[src/rtl/phase_timer.sv]
// phase_timer: multi-phase round-robin countdown timer.
// A prescaler divides clk into timer ticks; each tick counts the active
// phase down, and a phase at zero (or a forced advance) moves to the next
// phase and reloads its duration from a runtime-writable table.
module phase_timer #(
  parameter int unsigned          WIDTH       = 5,
  parameter int unsigned          PHASES      = 4,
  parameter int unsigned          PRESCALE    = 100000,
  parameter logic [WIDTH-1:0]     DEFAULT_DUR = 5'd10,
  localparam int unsigned         PW          = (PHASES > 2) ? $clog2(PHASES) : 1
) (
  input  logic             clk,
  input  logic             reset,
  input  logic             hold,
  input  logic             force_next,
  input  logic             load_en,
  input  logic [PW-1:0]    load_idx,
  input  logic [WIDTH-1:0] load_val,
  output logic [WIDTH-1:0] n,
  output logic [PW-1:0]    phase,
  output logic             tick,
  output logic             expire
);

  localparam int unsigned PSW = (PRESCALE > 1) ? $clog2(PRESCALE) : 1;

  logic [PSW-1:0]   presc_q, presc_d;
  logic [WIDTH-1:0] n_q, n_d;
  logic [PW-1:0]    phase_q, phase_d;
  logic             tick_q, tick_d;
  logic             expire_q, expire_d;
  logic [WIDTH-1:0] dur_q [PHASES];

  logic             tick_edge;
  logic             expire_now;
  logic             table_wr;
  logic [PW-1:0]    next_phase;
  logic [WIDTH-1:0] reload_val;

  // Next-state logic: forced advance outranks the tick, and a write landing
  // on the index being reloaded is forwarded straight into n.
  always_comb begin
    tick_edge  = !hold && (presc_q == PSW'(PRESCALE - 1));
    expire_now = force_next || (tick_edge && (n_q == '0));
    table_wr   = load_en && (32'(load_idx) < PHASES);
    next_phase = (phase_q == PW'(PHASES - 1)) ? '0 : phase_q + PW'(1);
    reload_val = (load_en && (load_idx == next_phase)) ? load_val
                                                       : dur_q[next_phase];

    presc_d  = presc_q;
    n_d      = n_q;
    phase_d  = phase_q;
    tick_d   = 1'b0;
    expire_d = 1'b0;

    if (force_next) begin
      presc_d = '0;
    end else if (!hold) begin
      presc_d = tick_edge ? '0 : presc_q + PSW'(1);
      tick_d  = tick_edge;
    end

    if (expire_now) begin
      phase_d  = next_phase;
      n_d      = reload_val;
      expire_d = 1'b1;
    end else if (tick_edge) begin
      n_d = n_q - WIDTH'(1);
    end
  end

  // Counter, phase and pulse registers with synchronous reset.
  always_ff @(posedge clk) begin
    if (reset) begin
      presc_q  <= '0;
      n_q      <= DEFAULT_DUR;
      phase_q  <= '0;
      tick_q   <= 1'b0;
      expire_q <= 1'b0;
    end else begin
      presc_q  <= presc_d;
      n_q      <= n_d;
      phase_q  <= phase_d;
      tick_q   <= tick_d;
      expire_q <= expire_d;
    end
  end

  // Duration table: reset to the default, written independently of counting.
  always_ff @(posedge clk) begin
    if (reset) begin
      for (int unsigned i = 0; i < PHASES; i++) begin
        dur_q[i] <= DEFAULT_DUR;
      end
    end else if (table_wr) begin
      dur_q[load_idx] <= load_val;
    end
  end

  assign n      = n_q;
  assign phase  = phase_q;
  assign tick   = tick_q;
  assign expire = expire_q;

endmodule

[config.mk]
export PLATFORM = asap7
export DESIGN_NAME = phase_timer
export DESIGN_NICKNAME = d
export VERILOG_FILES = /design/src/rtl/phase_timer.sv
export SDC_FILE = /design/constraint.sdc
export NUM_CORES = 1
export LEC_CHECK = 0
export BUFFER_PORTS_ARGS = -buffer_cell BUFx3_ASAP7_75t_R
export CAP_MARGIN = 20
export CELL_PAD_IN_SITES_DETAIL_PLACEMENT = 0
export CELL_PAD_IN_SITES_GLOBAL_PLACEMENT = 1
export CORE_UTILIZATION = 40
export CORNER = BC
export CTS_BUF_LIST = BUFx8_ASAP7_75t_R
export DETAILED_ROUTE_END_ITERATION = 12
export PLACE_DENSITY_LB_ADDON = 0.25
export SETUP_SLACK_MARGIN = 40.0
export SLEW_MARGIN = 10
export SYNTH_ARGS = -nofsm -noshare
export SYNTH_HDL_FRONTEND = slang
export SYNTH_SLANG_ARGS = --single-unit
[constraint.sdc]
# times in ps, capacitances in fF
create_clock -name clk -period 260 [get_ports clk]
set_input_delay 13 -clock clk [delete_from_list [all_inputs] [get_ports clk]]
set_output_delay 13 -clock clk [all_outputs]
set_load 0.5 [all_outputs]
-- Word-level counts from Yosys, hierarchy flattened
Memories as Yosys holds them, arrays and structs flattened.
Cells that the tools add are included.
- memory bits (writable): 20
- logic and storage cells: 36
- output and inout port bits: 9
- memories kept: 1
- register bits after elaboration: 26
- memory list (memory ; depth ; bits a word ; rd ports ; clocked after Yosys merged registers in ; write ports ; RTL line ; RTL):
    dur_q ; 4 ; 5 ; 1 ; 0 ; 4 ; 32 ; logic [WIDTH-1:0] dur_q [PHASES];
- mux-type cells: 14
- add/sub/neg operators: 3
- reduce and logical (&&, ||, !) cells: 10
- equal/unequal tests: 3
- operators with widths (kind ; count):
    $mux W5 ; 4
    $add A17 B1 Y17 const B ; 1
    $eq A17 B17 Y1 const B ; 1
    $mux W17 ; 1
    $mux W1 ; 7
    $logic_not A5 Y1 ; 1
    $reduce_or A5 Y1 ; 1
    $sub A5 B1 Y5 const B ; 1
    $mux W2 ; 2
    $logic_and A1 B1 Y1 ; 3
    $reduce_or A3 Y1 ; 1
    $add A2 B1 Y2 const B ; 1
    $eq A2 B2 Y1 ; 1
    $eq A2 B2 Y1 const B ; 1
    $reduce_bool A2 Y1 ; 1
    $reduce_or A2 Y1 ; 1
    $logic_not A1 Y1 ; 1
    $logic_or A1 B1 Y1 ; 1

-- Longest topological paths before layout
Gate-level depths: netlist of the first run.
- word-level depth: 6
- mapped depth: 8

-- Worst setup path before layout of the first run
No wires, ideal clock.
- kind: register to register
- start point: reg presc_q[0]
- end point: reg presc_q[16]
- stages on the path, launching flop included: 8
- arrival: 239.6 ps
- library setup time: 14.9 ps
- data required time: 245.1 ps
- period minus slack after synthesis: 254.5 ps
- slack: 5.5 ps
- buffers on the path: 0
- path through: DFFHQNx1 > OR5x2 > OR4x2 > OR3x2 > OR3x2 > OR3x2 > XNOR2x1 > AND2x4
- cells in the longest elaborated chain, start to end: 3
- elaborated cells on any way between the ends: 4
- those cells by class: 1 x add/sub; 1 x eq/ne; 1 x mux; 1 x reduce/logical
- RTL lines (item ; RTL line ; RTL):
    start: declaration ; 27 ; logic [PSW-1:0] presc_q, presc_d;
    start signal: assignment ; 81 ; presc_q <= presc_d;
    parallel branches: the longest is 2 deep, another holds $add A17 B1 Y17 ; - ;
    $mux W17 * ; 59 ; presc_d = tick_edge ? '0 : presc_q + PSW'(1);
Mark *: on every way between the ends.
A chain may end at the register's enable or synchronous reset.

-- Worst setup path in the final report of the first run
- start point: reg presc_q[3]
- end point: reg presc_q[16]
The elaborated chain is that of the path after synthesis.

==> metrics.yaml, run 1 <==
clock_latency_ps: 37
cp.arrival_ps: 260
synth_top_area_share_pct: 40.7
drive_gt1_share_pct: 36.0
yosysSeqAreaShare_pct: 40.7
io_buffers: 20
placedCellCount: 344
nFillCells: 424
holdWs_ps: 3.92
use_m4_pct: 2.00
slew_violations: 0
busiest_layer: "M2"
row_count: 33
cts_tree: "built"
peakVddDrop_mv: 4.03
nNetsFinal: 311
die_x_um: 11.1
worst_setup_path_start_kind: "flip-flop"
path_class: "flip-flop to flip-flop"
setup_viol: 0
cts_root_buffer: "BUFx8"
fin_worst_skew_ps: 1.96
multi_input_area_um2: 17.5
syn_to_final_growth_pct: 18.0
status: "finished clean"
cp_max_fo: 4
hold_path_end: "dur_q[2][4]"
fin_crit_ps: 226
p_leak_nw: 26.3
grt.m2_usage_pct: 16.0
synth_nets: 273
numCtsBuffers: 5
ios: 21
start_util_pct: 41.0
hpwlAfterDp_um: 429
dieArea_um2: 123
worstHoldPathType: "input pin to flip-flop"
cp.required_ps: 294
cap_violations: 0
fin_setup_tns_ps: 0
worstRegToRegCells: 7
synthCells: 261
synth_area_um2: 32.9
die_y_um: 11.1
drc: 0
grt_pass1_wl_um: 996
synth_top_cells_by_area: "DFFHQNx1 41%, AND3x1 6.6%, NAND2x1 6.4%"
core_um2: 80.4
min_from: "load_val[4]"
wl_per_cell_um: 1.65
timing.fmax_ghz: 4.42
r2r-end: "presc_q[16]"
ff_latch_area_um2: 13.4
endpoint_kind: "flip-flop"
dr_total_vias: 2330
synth.distinct_cells: 29
avgSynthCellArea_um2: 0.126
finalHoldViolCount: 0
detail-route-antenna-nets: 0
r2r_slack_ps: 34
antennaDiodeCount: 0
ys_seq_elements: 46
finalWeightedCongestion: 0.537
first_pass_iters: 4
fin_cells: 366
grt_usage_pct: 6.23
grt_max_degree: 24
vias_per_cell: 6.37
min_path_cells: 3
final_util_pct: 48.4
grt_pass1_vias: 2165
cts.sinks: 46
m3_usage_pct: 11.2
drt_iter0_drc: 50
cts_max_path_buffers: 2
wirelength_um: 603
p_per_area_nw_per_um2: 14800
worst_slew_pin_slew_ps: 79.4
yosysWarningCount: 1
synth_top_area_cell: "DFFHQNx1"
grt_overflow_total: 0
slew_headroom_pct: 75.2
finalCritPeriodShare_pct: 87.0
rr_startpoint: "presc_q[3]"
htree_levels: 2
clkTransAtPathRegs_ps: 14
rsz0062_at_grt: "true"
-- where the power goes --
| part | internal, W | switching [W] | leakage, nW | total, W |
|---|---|---|---|---|
| registers | 0.000280 | 0.00000654 | 7.23 | 0.000286 |
| logic | 0.0000506 | 0.0000427 | 18.1 | 0.0000934 |
| clock network | 0.000107 | 0.0000884 | 0.962 | 0.000195 |
-- metal layers --
layer / vias up / routed length, um
M2: 1260 / 270
M3: 81 / 275
M7: - / 0
M4: 18 / 44
M6: 0 / 0
M1: 971 / -
M5: 0 / 13
-- cell usage after synthesis --
cell,n
DFFHQNx1,46
INVx1,32
AND3x1,25
NAND2x1,24
OR3x1,20
OA21x2,15
AO21x1,14
OA211x2,14
BUFx2,9
AND2x2,8
OAI21x1,7
NOR2x1,6
OR2x2,5
AND4x1,4
OR4x1,4
XNOR2x2,4
AND5x1,3
AOI21x1,3
OR2x4,3
OR3x2,3
AO32x1,2
NAND3x1,2
XOR2x2,2
AND2x4,1
NOR3x1,1
OA22x2,1
OR4x2,1
OR5x2,1
XNOR2x1,1
-- what timing repair did --
item	CTS	global route
setup buffers	4	4
gates resized for setup	0	3
endpoints found under the setup margin	5	6
pin swaps	2	2
hold endpoints to repair	19	0
hold buffers	6	0
-- worst max path at each step --
stage	from	endpoint	slack (ps)	depth (start not counted)
2_1_floorplan	presc_q[1]	presc_q[16]	9	7
3_3_place_gp	presc_q[1]	presc_q[16]	22	7
3_5_place_dp	presc_q[1]	presc_q[16]	21	7
4_1_cts	presc_q[2]	presc_q[16]	34	7
5_1_grt	presc_q[3]	presc_q[16]	29	7
6_report	presc_q[3]	presc_q[16]	34	7
-- through the flow --
stage	worst slack, ps	cell area [um2]	total power [W]
3_3_place_gp	22.0	36.5	0.000386
2_1_floorplan	9.10	32.9	0.000365
6_report	33.8	38.9	0.000575
4_1_cts	34.4	38.4	0.000578
5_1_grt	29.1	38.9	0.000590
3_5_place_dp	20.9	36.5	0.000386
-- flip-flops by register name, summed over array words and instances, names as in the netlist --
signal,flops
expire,1
tick,1
presc_q,17
phase,2
dur_q,20
n,5
-- layout make-up --
cell class,instances,share of cell area [%]
sequential,46,34.6
clock buffer,6,2.70
multi-input combinational,174,45.1
tap,66,4.95
clock inverter,2,0.263
timing repair buffer,40,8.78
inverter,32,3.60
-- cell families (layout without fill, tap and decap cells) --
logic type                count (synthesis)  after routing  share of synthesized area, %
AOI/OAI and AO/OA                        56             56                          18.0
xor gates and xnor gates                  7              7                          3.45
buffers and inverters                    41             80                          6.24
DFF                                      46             46                          40.7
and+or+nand+nor                         111            111                          31.6
-- critical path, stage by stage, from the launching register on --
cell	delay (ps)
DFFHQNx1	39
OR5x2	41
OR4x2	36
OR3x2	26
OR3x2	24
OR3x2	26
XNOR2x1	16
AND2x4	14
-- cell usage in the layout, fill, tap and decap left out, types with 4 or more instances in the layout --
| cell type | n |
|---|---|
| OAI21x1 | 7 |
| OR4x1 | 4 |
| NAND2x1 | 24 |
| BUFx2 | 6 |
| OR3x1 | 20 |
| BUFx8 | 6 |
| OA21x2 | 15 |
| XNOR2x2 | 4 |
| BUFx3 | 34 |
| OA211x2 | 14 |
| AO21x1 | 13 |
| AND4x1 | 4 |
| NOR2x1 | 5 |
| AND2x2 | 8 |
| DFFHQNx1 | 45 |
| AND3x1 | 25 |
| INVx1 | 33 |
| OR2x2 | 5 |
Note: power is estimated with default switching activity, not from simulation.
==> run 2, diff against run 1 <==
==> constraint.sdc (replaced) <==
# times in ps, capacitances in fF
create_clock -name clk -period 290 [get_ports clk]
set_input_delay 14.5 -clock clk [delete_from_list [all_inputs] [get_ports clk]]
set_output_delay 14.5 -clock clk [all_outputs]
set_load 0.5 [all_outputs]
==> run 2 against run 1 <==
Design area decreased by 2.2%. Combinational power down 11%. Non-clock buffer count fell by 10. Sequential share of layout area increased by 0.77 points. Largest cell class unchanged. Clock skew is 0.46 ps higher.
==> metrics.yaml, run 2 (synthesized netlist as in run 1, its figures left out) <==
finalWeightedCongestion: 0.532  # -0.89%
fin_crit_ps: 243  # +16.8 ps
crit_path_frequent_cell: "OR3x2"
wirelength_um: 592  # -1.8%
drt_iter0_drc: 67  # +34%
cp.arrival_ps: 278  # +19 ps
fin_worst_skew_ps: 2.42  # +0.460 ps
total_power_w: 0.000528  # -8.1%
worstRegToRegCells: 7  # unchanged
timing.fmax_ghz: 4.11  # -6.9%
antennaDiodeCount: 0  # unchanged
r2r_slack_ps: 47  # +13 ps
cts.sinks: 46  # unchanged
start_util_pct: 41.0  # unchanged
cts_max_path_buffers: 2  # unchanged
min_path_cells: 3  # unchanged
crit_slowest_cell: "DFFHQNx2"
peakVddDrop_mv: 3.47  # -14%
path_class: "flip-flop to flip-flop"
vias_per_cell: 6.42  # +0.78%
cp_max_fo: 6  # +2
slew_headroom_pct: 74.5  # -0.68 points
nNetsFinal: 301  # -3.2%
cp.required_ps: 325  # +32 ps
grt_usage_pct: 5.97  # -0.26 points
layout_common_cells: "45 x DFFHQNx1, 32 x INVx1, 25 x AND3x1"
die_x_um: 11.1  # unchanged
placedCellCount: 339  # -1.5%
pre_cts_slack_ps: 31.4  # +10.5 ps
numCtsBuffers: 5  # unchanged
fin_setup_tns_ps: 0  # unchanged
slew_violations: 0  # unchanged
grt_max_degree: 24  # unchanged
detail-route-antenna-nets: 0  # unchanged
clkTransAtPathRegs_ps: 15  # about the same
grt_pass1_wl_um: 944  # -5.2%
cts_tree: "built"
fin_cells: 356  # -2.7%
r2r-end: "presc_q[16]"
first_pass_iters: 3  # -1
hold_path_end: "dur_q[2][2]"
wl_per_cell_um: 1.66  # +0.93%
cts_root_buffer: "BUFx8"
worst_setup_path_start_kind: "flip-flop"
critPathTopFamily: "simple AND/OR/NAND/NOR gates"
min_from: "load_val[2]"
layout_setup_ws_ps: 47.0  # +13.2 ps
worstHoldPathType: "input pin to flip-flop"
hpwlAfterDp_um: 421  # -1.8%
drive_gt1_share_pct: 33.4  # -2.6 points
ios: 21  # unchanged
clock_latency_ps: 38  # about the same
grt_pass1_vias: 2079  # -4.0%
p_per_area_nw_per_um2: 13900  # -6.0%
status: "finished clean"
setup_viol: 0  # unchanged
p_leak_nw: 24.8  # -5.5%
cap_violations: 0  # unchanged
worst_slew_pin_slew_ps: 81.6  # +2.17 ps
htree_levels: 2  # unchanged
die_y_um: 11.1  # unchanged
final_common_cell: "DFFHQNx1"
largest_register_ffs: 20  # unchanged
drc: 0  # unchanged
cp_cell_sequence: "OR4x1 -> OR4x2 -> OR3x2 -> OR3x2 -> OR3x2 -> XNOR2x1 -> AND2x4"
dr_total_vias: 2284  # -2.0%
rsz0062_at_grt: "false"
syn_to_final_growth_pct: 15.4
row_count: 33  # unchanged
rr_startpoint: "presc_q[5]"
largest_register: "dur_q"
critPathBufInv: 0  # unchanged
core_um2: 80.4  # unchanged
grt_overflow_total: 0  # unchanged
finalHoldViolCount: 0  # unchanged
finalCritPeriodShare_pct: 83.8  # -3.2 points
endpoint_kind: "flip-flop"
dieArea_um2: 123  # unchanged
io_buffers: 20  # unchanged
cpPeakStageDelay_ps: 52  # +11 ps
-- run 2: layout make-up --
| cell class | instances | area, um2 |
|---|---|---|
| fill | 447 | 42.3 |
| multi-input combinational | 174 | 17.5 |
| sequential | 46 | 13.4 |
| timing repair buffer | 30 | 2.54 |
| tap | 66 | 1.92 |
| inverter | 32 | 1.40 |
| clock buffer | 6 | 1.05 |
| clock inverter | 2 | 0.204 |
-- run 2: worst min-delay path, cell delays in order --
cell,delay (ps)
BUFx2,10
BUFx3,14
AO21x1,15
-- run 2: timing repair --
| item | 4_1_cts | 5_1_grt |
|---|---|---|
| resized for setup | 0 | 1 |
| pin swaps | 1 | 0 |
| hold buffers | 6 | 0 |
| setup buffers | 3 | 0 |
| setup endpoints to repair | 1 | 1 |
| hold endpoints to repair | 18 | 0 |
-- run 2: report_power, final --
group	leakage (nW)	internal, W	total [W]	switching, W
combinational	16.5	0.0000448	0.0000829	0.0000380
clock	1.08	0.0000992	0.000189	0.0000894
sequential	7.23	0.000250	0.000257	0.00000621
-- run 2: worst max path at each step --
| stage | start | end | slack [ps] | cells after the start |
|---|---|---|---|---|
| after floorplan | presc_q[1] | presc_q[16] | 39 | 7 |
| after global placement | presc_q[0] | presc_q[16] | 34 | 7 |
| after detailed placement | presc_q[0] | presc_q[16] | 31 | 7 |
| after CTS | presc_q[5] | presc_q[16] | 46 | 7 |
| after global routing | presc_q[5] | presc_q[16] | 42 | 7 |
| final | presc_q[5] | presc_q[16] | 47 | 7 |
-- run 2: layer usage --
| metal | vias up | GRT usage, % | wire length [um] |
|---|---|---|---|
| M2 | 1231 | 14.8 | 286 |
| M5 | 0 | 1.77 | 14 |
| M3 | 83 | 10.8 | 260 |
| M4 | 17 | 1.87 | 32 |
| M1 | 953 | - | - |
| M6 | 0 | 0 | 0 |
| M7 | - | 0 | 0 |
-- run 2: stage by stage --
stage	hold WS [ps]	area (um2)	util (%)
2_1_floorplan	18.1	32.9	-
3_3_place_gp	33.5	36.0	44.9
3_5_place_dp	33.4	36.0	44.9
4_1_cts	4.12	38.0	47.3
5_1_grt	4.64	38.0	47.3
6_report	4.66	38.0	47.3
